`src/rtl/fp_wb_arbiter_if.sv`:
```
// -----------------------------------------------------------------------------
// fp_wb_arbiter_if
// Bundle between the four FP result producers, the writeback arbiter and the
// FP register file's two write ports.
//
// Signals:
//   flush      squash: no grants in the current cycle
//   req_valid  per-requester result-valid (0 add, 1 mul, 2 div, 3 load)
//   req_addr   packed destination addresses, requester i at [i*AW +: AW]
//   req_data   packed results, requester i at [i*DW +: DW]
//   req_ready  per-requester consume strobe (combinational in the arbiter)
//   we1/w_addr1/w_data1, we2/w_addr2/w_data2  registered write ports
//   stall_cnt  per-requester saturating stall counters, only present when
//              FP_WB_STALL_STATS_EN is defined
//
// Modports:
//   slave   the arbiter side
//   master  the requester / register-file side
// -----------------------------------------------------------------------------
interface fp_wb_arbiter_if #(
  parameter int DW = 32,
  parameter int AW = 5
);
  logic              flush;
  logic [3:0]        req_valid;
  logic [4*AW-1:0]   req_addr;
  logic [4*DW-1:0]   req_data;
  logic [3:0]        req_ready;
  logic              we1;
  logic [AW-1:0]     w_addr1;
  logic [DW-1:0]     w_data1;
  logic              we2;
  logic [AW-1:0]     w_addr2;
  logic [DW-1:0]     w_data2;
`ifdef FP_WB_STALL_STATS_EN
  logic [4*16-1:0]   stall_cnt;

  modport slave (
    input  flush, req_valid, req_addr, req_data,
    output req_ready, we1, w_addr1, w_data1, we2, w_addr2, w_data2, stall_cnt
  );

  modport master (
    output flush, req_valid, req_addr, req_data,
    input  req_ready, we1, w_addr1, w_data1, we2, w_addr2, w_data2, stall_cnt
  );
`else
  modport slave (
    input  flush, req_valid, req_addr, req_data,
    output req_ready, we1, w_addr1, w_data1, we2, w_addr2, w_data2
  );

  modport master (
    output flush, req_valid, req_addr, req_data,
    input  req_ready, we1, w_addr1, w_data1, we2, w_addr2, w_data2
  );
`endif
endinterface

```
`src/rtl/fp_wb_arbiter.sv`:
```
// -----------------------------------------------------------------------------
// fp_wb_arbiter
// Writeback arbiter for the FP register file. Four requesters (0 add, 1 mul,
// 2 div, 3 load) compete for two registered write ports. Up to two results
// are granted per cycle in round-robin order starting at rr_ptr; two writes
// in one cycle never target the same register, and results destined for
// register 0 are consumed without occupying a port.
//
// Ports:
//   clk    rising-edge clock
//   rst_n  asynchronous active-low reset (clears write ports and rr_ptr)
//   bus    fp_wb_arbiter_if.slave: flush, req_valid/addr/data in,
//          req_ready (combinational) and registered we/w_addr/w_data x2 out
//
// Optional build macro FP_WB_STALL_STATS_EN adds bus.stall_cnt: one 16-bit
// saturating counter per requester, counting cycles where the requester was
// valid, not consumed and the cycle was not flushed.
// -----------------------------------------------------------------------------
module fp_wb_arbiter #(
  parameter int DW = 32,
  parameter int AW = 5
) (
  input  logic          clk,
  input  logic          rst_n,
  fp_wb_arbiter_if.slave bus
);

  // round-robin start index
  logic [1:0]    rr_ptr_r;

  // grant decode
  logic [3:0]    ready_s;
  logic          a_vld_s;
  logic [1:0]    a_idx_s;
  logic [AW-1:0] a_addr_s;
  logic          b_vld_s;
  logic [1:0]    b_idx_s;
  logic [AW-1:0] b_addr_s;
  logic [1:0]    scan_idx_s;
  logic [AW-1:0] scan_addr_s;
  logic [DW-1:0] a_data_s;
  logic [DW-1:0] b_data_s;

  // registered write ports
  logic          we1_r;
  logic [AW-1:0] w_addr1_r;
  logic [DW-1:0] w_data1_r;
  logic          we2_r;
  logic [AW-1:0] w_addr2_r;
  logic [DW-1:0] w_data2_r;

  // Grant selection: scan from rr_ptr, absorb addr-0 results, fill slot A then
  // slot B (B must differ in address from A). Data is never looked at here so
  // req_ready stays independent of req_data.
  always_comb begin
    ready_s     = 4'b0000;
    a_vld_s     = 1'b0;
    a_idx_s     = 2'd0;
    a_addr_s    = {AW{1'b0}};
    b_vld_s     = 1'b0;
    b_idx_s     = 2'd0;
    b_addr_s    = {AW{1'b0}};
    scan_idx_s  = 2'd0;
    scan_addr_s = {AW{1'b0}};
    for (int k = 0; k < 4; k++) begin
      scan_idx_s  = rr_ptr_r + k[1:0];
      scan_addr_s = bus.req_addr[scan_idx_s*AW +: AW];
      if (bus.flush) begin
        ready_s[scan_idx_s] = 1'b0;
      end else if (!bus.req_valid[scan_idx_s]) begin
        ready_s[scan_idx_s] = 1'b0;
      end else if (scan_addr_s == {AW{1'b0}}) begin
        // register 0 is hardwired; consume without a port
        ready_s[scan_idx_s] = 1'b1;
      end else if (!a_vld_s) begin
        a_vld_s             = 1'b1;
        a_idx_s             = scan_idx_s;
        a_addr_s            = scan_addr_s;
        ready_s[scan_idx_s] = 1'b1;
      end else if (!b_vld_s && (scan_addr_s != a_addr_s)) begin
        b_vld_s             = 1'b1;
        b_idx_s             = scan_idx_s;
        b_addr_s            = scan_addr_s;
        ready_s[scan_idx_s] = 1'b1;
      end else begin
        // out of ports, or same register as slot A: wait, keep ordering
        ready_s[scan_idx_s] = 1'b0;
      end
    end
  end

  assign a_data_s      = bus.req_data[a_idx_s*DW +: DW];
  assign b_data_s      = bus.req_data[b_idx_s*DW +: DW];
  assign bus.req_ready = ready_s;

  // Write-port registers and round-robin pointer; address/data hold when idle.
  always_ff @(posedge clk or negedge rst_n) begin
    if (!rst_n) begin
      we1_r     <= 1'b0;
      w_addr1_r <= {AW{1'b0}};
      w_data1_r <= {DW{1'b0}};
      we2_r     <= 1'b0;
      w_addr2_r <= {AW{1'b0}};
      w_data2_r <= {DW{1'b0}};
      rr_ptr_r  <= 2'd0;
    end else begin
      we1_r <= a_vld_s;
      we2_r <= b_vld_s;
      if (a_vld_s) begin
        w_addr1_r <= a_addr_s;
        w_data1_r <= a_data_s;
      end else begin
        w_addr1_r <= w_addr1_r;
        w_data1_r <= w_data1_r;
      end
      if (b_vld_s) begin
        w_addr2_r <= b_addr_s;
        w_data2_r <= b_data_s;
      end else begin
        w_addr2_r <= w_addr2_r;
        w_data2_r <= w_data2_r;
      end
      // pointer moves past the last write-granted requester only
      if (b_vld_s) begin
        rr_ptr_r <= b_idx_s + 2'd1;
      end else if (a_vld_s) begin
        rr_ptr_r <= a_idx_s + 2'd1;
      end else begin
        rr_ptr_r <= rr_ptr_r;
      end
    end
  end

  assign bus.we1     = we1_r;
  assign bus.w_addr1 = w_addr1_r;
  assign bus.w_data1 = w_data1_r;
  assign bus.we2     = we2_r;
  assign bus.w_addr2 = w_addr2_r;
  assign bus.w_data2 = w_data2_r;

`ifdef FP_WB_STALL_STATS_EN
  logic [15:0] stall_r [4];

  // Per-requester stall counters, saturating at all-ones.
  always_ff @(posedge clk or negedge rst_n) begin
    if (!rst_n) begin
      for (int i = 0; i < 4; i++) begin
        stall_r[i] <= 16'h0000;
      end
    end else begin
      for (int i = 0; i < 4; i++) begin
        if (bus.req_valid[i] && !ready_s[i] && !bus.flush &&
            (stall_r[i] != 16'hFFFF)) begin
          stall_r[i] <= stall_r[i] + 16'd1;
        end else begin
          stall_r[i] <= stall_r[i];
        end
      end
    end
  end

  for (genvar g = 0; g < 4; g++) begin : g_stall
    assign bus.stall_cnt[g*16 +: 16] = stall_r[g];
  end
`endif

endmodule

```
`src/flat_wrapper.sv`:
```
// flat-port wrapper written by rule: the top's interface ports become plain ports
module fp_wb_arbiter_flat 
#(
  parameter int DW = 32,
  parameter int AW = 5
)
  (clk, rst_n, bus_flush, bus_req_valid, bus_req_addr, bus_req_data, bus_req_ready, bus_we1, bus_w_addr1, bus_w_data1, bus_we2, bus_w_addr2, bus_w_data2);
  fp_wb_arbiter_if #(.DW(DW), .AW(AW)) bus_i ();
  input  logic clk;
  input  logic rst_n;
  input wire logic [$bits(bus_i.flush)-1:0] bus_flush;
  input wire logic [$bits(bus_i.req_valid)-1:0] bus_req_valid;
  input wire logic [$bits(bus_i.req_addr)-1:0] bus_req_addr;
  input wire logic [$bits(bus_i.req_data)-1:0] bus_req_data;
  output wire logic [$bits(bus_i.req_ready)-1:0] bus_req_ready;
  output wire logic [$bits(bus_i.we1)-1:0] bus_we1;
  output wire logic [$bits(bus_i.w_addr1)-1:0] bus_w_addr1;
  output wire logic [$bits(bus_i.w_data1)-1:0] bus_w_data1;
  output wire logic [$bits(bus_i.we2)-1:0] bus_we2;
  output wire logic [$bits(bus_i.w_addr2)-1:0] bus_w_addr2;
  output wire logic [$bits(bus_i.w_data2)-1:0] bus_w_data2;
  assign bus_i.flush = bus_flush;
  assign bus_i.req_valid = bus_req_valid;
  assign bus_i.req_addr = bus_req_addr;
  assign bus_i.req_data = bus_req_data;
  assign bus_req_ready = bus_i.req_ready;
  assign bus_we1 = bus_i.we1;
  assign bus_w_addr1 = bus_i.w_addr1;
  assign bus_w_data1 = bus_i.w_data1;
  assign bus_we2 = bus_i.we2;
  assign bus_w_addr2 = bus_i.w_addr2;
  assign bus_w_data2 = bus_i.w_data2;
  fp_wb_arbiter #(.DW(DW), .AW(AW)) u_core (.clk(clk), .rst_n(rst_n), .bus(bus_i));
endmodule
```
`config.mk`:
```
export PLATFORM = ihp-sg13g2
export DESIGN_NAME = fp_wb_arbiter_flat
export DESIGN_NICKNAME = d
export VERILOG_FILES = /design/src/rtl/fp_wb_arbiter_if.sv /design/src/rtl/fp_wb_arbiter.sv /design/src/flat_wrapper.sv
export SDC_FILE = /design/constraint.sdc
export NUM_CORES = 1
export LEC_CHECK = 0
export BUFFER_PORTS_ARGS = -buffer_cell sg13g2_buf_4
export CAP_MARGIN = 20
export CORE_UTILIZATION = 53
export CTS_BUF_LIST = sg13g2_buf_4
export DETAILED_ROUTE_END_ITERATION = 7
export PLACE_DENSITY = 0.83
export SLEW_MARGIN = 20
export SYNTH_ARGS = -nofsm -noshare
export SYNTH_HDL_FRONTEND = slang
export SYNTH_SLANG_ARGS = --single-unit
```
`constraint.sdc`:
```
create_clock -name clk -period 2.6 [get_ports clk]
set_input_delay 0 -clock clk [delete_from_list [all_inputs] [get_ports clk]]
set_output_delay 0 -clock clk [all_outputs]
set_load 0.02 [all_outputs]
```
==> results.ini <==
[route]
vias_per_cell=7.56
dr_wl_metal4_um=5730
totalWireLength_um=52000
drt-initial-drc-count=1355
drc_errors=0
vias=11600
ant_nets=0
wl_metal3_um=21700
wl_per_cell_um=33.9
wl_metal2_um=24300
dr.pass1.iters=5

[clocking]
clockRootBuffer=buf_4
cts.htree.levels=4
path_clk_slew_ps=60
clock_latency_ps=310
cts.sinks=78
clockBufferDepth=2
cts_tree=done
cts_buffers=17

[timing]
relSlewSlack_pct=87.1
setup_violations=38
maxClockFrequency_mhz=368
timing.final.crit_share_pct=105
worst_pin_slew_ps=323
hold_violations=0
drv_fanout=1
finalSetupTns_ps=-2000
rsz0062_at_grt=yes
fin_ws_ps=-117
finalMaxSlewViolations=0
period_minus_slack_ps=2720
skew_ps=16.9
hold_slack_ps=53.5

[synth]
syn_area_um2=16200
synth.distinct_cells=33
synthCells=1102
ys_warn_count=1
syn_area_per_cell_um2=14.7
synth-seq-area-share_pct=23.6
synth-seq-cells=78
syn-num-nets=1257

[cells_and_area]
seqCellArea_um2=3820
syn_to_final_growth_pct=38.7
antenna_cells=0
finalNetCount=1689
multi_input_area_um2=10400
drive_gt1_share_pct=28.4
fillers=1246

[power_and_ir_drop]
ir_drop_v=0.0210
powerDensity_nw_per_um2=569
p_leak_nw=659

[grt]
grt_overflow=0
use_metal4_pct=1.23
grt_pass1_vias=10700
gr-usage-all-layers_pct=14.6
grt_first_pass_wirelength_um=75800
antenna_found_initial=0
metal2_usage_pct=36.7
grtUsagemetal3_pct=22.3
top_usage_layer=Metal2
grt_max_degree=17

[place]
portBuffers=234
gp_congestion=0.571
hpwl_um=40300

[worst_setup_path]
ff2ff_setup_slack_ps=-80
r2r_cells=17
required_ps=2600
end_kind=output pin
worstPathMaxFanout=5
crit_path_start_kind=register
crit_type=reg2out
worstPathArrival_ps=2720

[floorplanning]
taps=0
fp-row-count=45
die_width_um=210
ios=235
core_area_um2=29700
dieArea_um2=44100
die_h_um=210
start_util_pct=54.6

[min_path]
hold_path.class=in2reg
min_delay_path_depth=4

[run_status]
violations=fanout limit, setup timing
status=finished, violations left

[job]
cap_violations=0

[through the flow]
stage | total power [mW] | utilization, % | std cells | instance area (um2) | worst slack [ps]
2_1_floorplan | 8.08 | - | 1102 | 16200 | 184
3_3_place_gp | 10.4 | 68.6 | 1446 | 20400 | -19.2
3_5_place_dp | 10.6 | 68.6 | 1446 | 20400 | -84.0
4_1_cts | 11.2 | 70.4 | 1487 | 20900 | -7.87
5_1_grt | 13.5 | 75.7 | 1534 | 22500 | -274
6_report | 12.8 | 75.7 | 1534 | 22500 | -117
[cell families (layout without fill, tap and decap cells)]
kind of cell | after synthesis | in the layout | share of synthesized area, %
AO/OA/AOI/OAI | 412 | 412 | 31.0
buffers and inverters | 260 | 692 | 12.7
AND/OR/NAND/NOR | 254 | 254 | 15.0
multiplexers | 89 | 89 | 16.8
flip-flops | 78 | 78 | 23.6
XOR/XNOR | 9 | 9 | 0.805
[synthesized netlist by cell type]
cell type  count  share of area [%]
xnor2_1        9               0.81
a221oi_1     201                 18
and4_1         1              0.089
nand3b_1       1              0.078
mux4_1        56                 13
nor4_1         4               0.27
nand3_1       77                4.3
or3_1         35                2.7
nand4_1        7               0.47
inv_1         81                2.7
o21ai_1       95                5.3
nor2b_1        6               0.34
and3_2         1              0.078
buf_4         13                1.2
or4_1          2               0.18
buf_1        109                4.9
a21oi_2        2               0.18
a21oi_1       21                1.2
nand2_1       28                1.3
nand2b_1       3               0.17
or2_1          5               0.28
dfrbpq_1      78                 24
mux2_1        33                3.7
nor4_2         2               0.27
buf_8          9                1.3
and2_1        44                2.5
nor3_1         6               0.34
a22oi_1       81                5.4
a21o_2         1              0.089
nor2_1        23                1.0
and3_1         9               0.70
a21o_1        11               0.86
buf_2         48                2.7
[timing repair]
item                       CTS  global route
resized for setup           20           199
pin swaps                   28            93
setup endpoints to repair   42            70
hold buffers                 1             0
setup buffers               21            49
hold endpoints to repair     5             0
[registers in the layout, summed over array words and instances, names as in the netlist]
name,flops
u_core.bus.we1,1
u_core.bus.w_addr1,5
u_core.bus.w_data2,32
u_core.bus.we2,1
u_core.rr_ptr_r,2
u_core.bus.w_data1,32
u_core.bus.w_addr2,5
[layout by cell type (no fill, tap or decap), types with 2 or more instances in the layout]
cell,synthesis,final
o21ai_1,95,95
mux2_1,33,32
buf_4,13,287
and3_1,9,9
inv_1,81,83
and2_1,44,43
buf_2,48,64
buf_1,109,202
a21oi_1,21,14
nor4_2,2,4
nor2_1,23,22
nand3_1,77,77
a21o_2,1,3
dfrbpq_1,78,76
nor3_1,6,5
a21o_1,11,9
nor4_1,4,2
nand2_1,28,24
dfrbpq_2,0,2
nand2_2,0,4
a221oi_1,201,201
buf_16,0,12
buf_8,9,43
or2_1,5,5
mux4_1,56,56
nor2b_1,6,6
or4_1,2,2
a21oi_2,2,9
nand2b_1,3,2
or3_1,35,35
a22oi_1,81,81
xnor2_1,9,9
nand4_1,7,7
[critical path, cell delays in order, from the launching register on]
cell and delay, ps:
dfrbpq_2 210, buf_8 90, mux4_1 240, or4_1 240, o21ai_1 180, buf_2 160
nand4_1 160, a21oi_2 130, xnor2_1 160, nand4_1 200, buf_2 130, a21o_1 140
o21ai_1 160, o21ai_1 120, buf_4 100
[cell type report]
| type | instances | area share, % |
|---|---|---|
| timing repair buffer | 592 | 33.5 |
| inverter | 81 | 1.96 |
| clock buffer | 17 | 1.10 |
| sequential | 78 | 17.0 |
| multi-input combinational | 764 | 46.4 |
| clock inverter | 2 | 0.0484 |
[power by group]
group	total [mW]	switching (mW)	internal (mW)
registers	2.80	0.240	2.56
clock network	0.568	0.327	0.241
logic	9.43	4.63	4.80
[path summary, 6_finish.rpt]
check / end / start
setup / recovery: bus_req_ready[0] / u_core.rr_ptr_r[0]$_DFFE_PN0P_
hold / removal: u_core.bus.w_data2[28]$_DFFE_PN0P_ / bus_req_data[92]
setup reg to reg: u_core.bus.w_data2[0]$_DFFE_PN0P_ / u_core.rr_ptr_r[0]$_DFFE_PN0P_
hold reg to reg: u_core.bus.w_addr2[2]$_DFFE_PN0P_ / u_core.bus.w_addr2[2]$_DFFE_PN0P_
max in group asynchronous: u_core.bus.w_data1[6]$_DFFE_PN0P_ / rst_n
min in group asynchronous: u_core.bus.w_data2[25]$_DFFE_PN0P_ / rst_n
[layer usage]
metal	up-vias	part of all wire [%]
Metal1	5342	-
Metal2	5312	47
Metal3	904	42
Metal4	44	11
Metal5	-	0.36
Power figures use the tool's default switching activity.
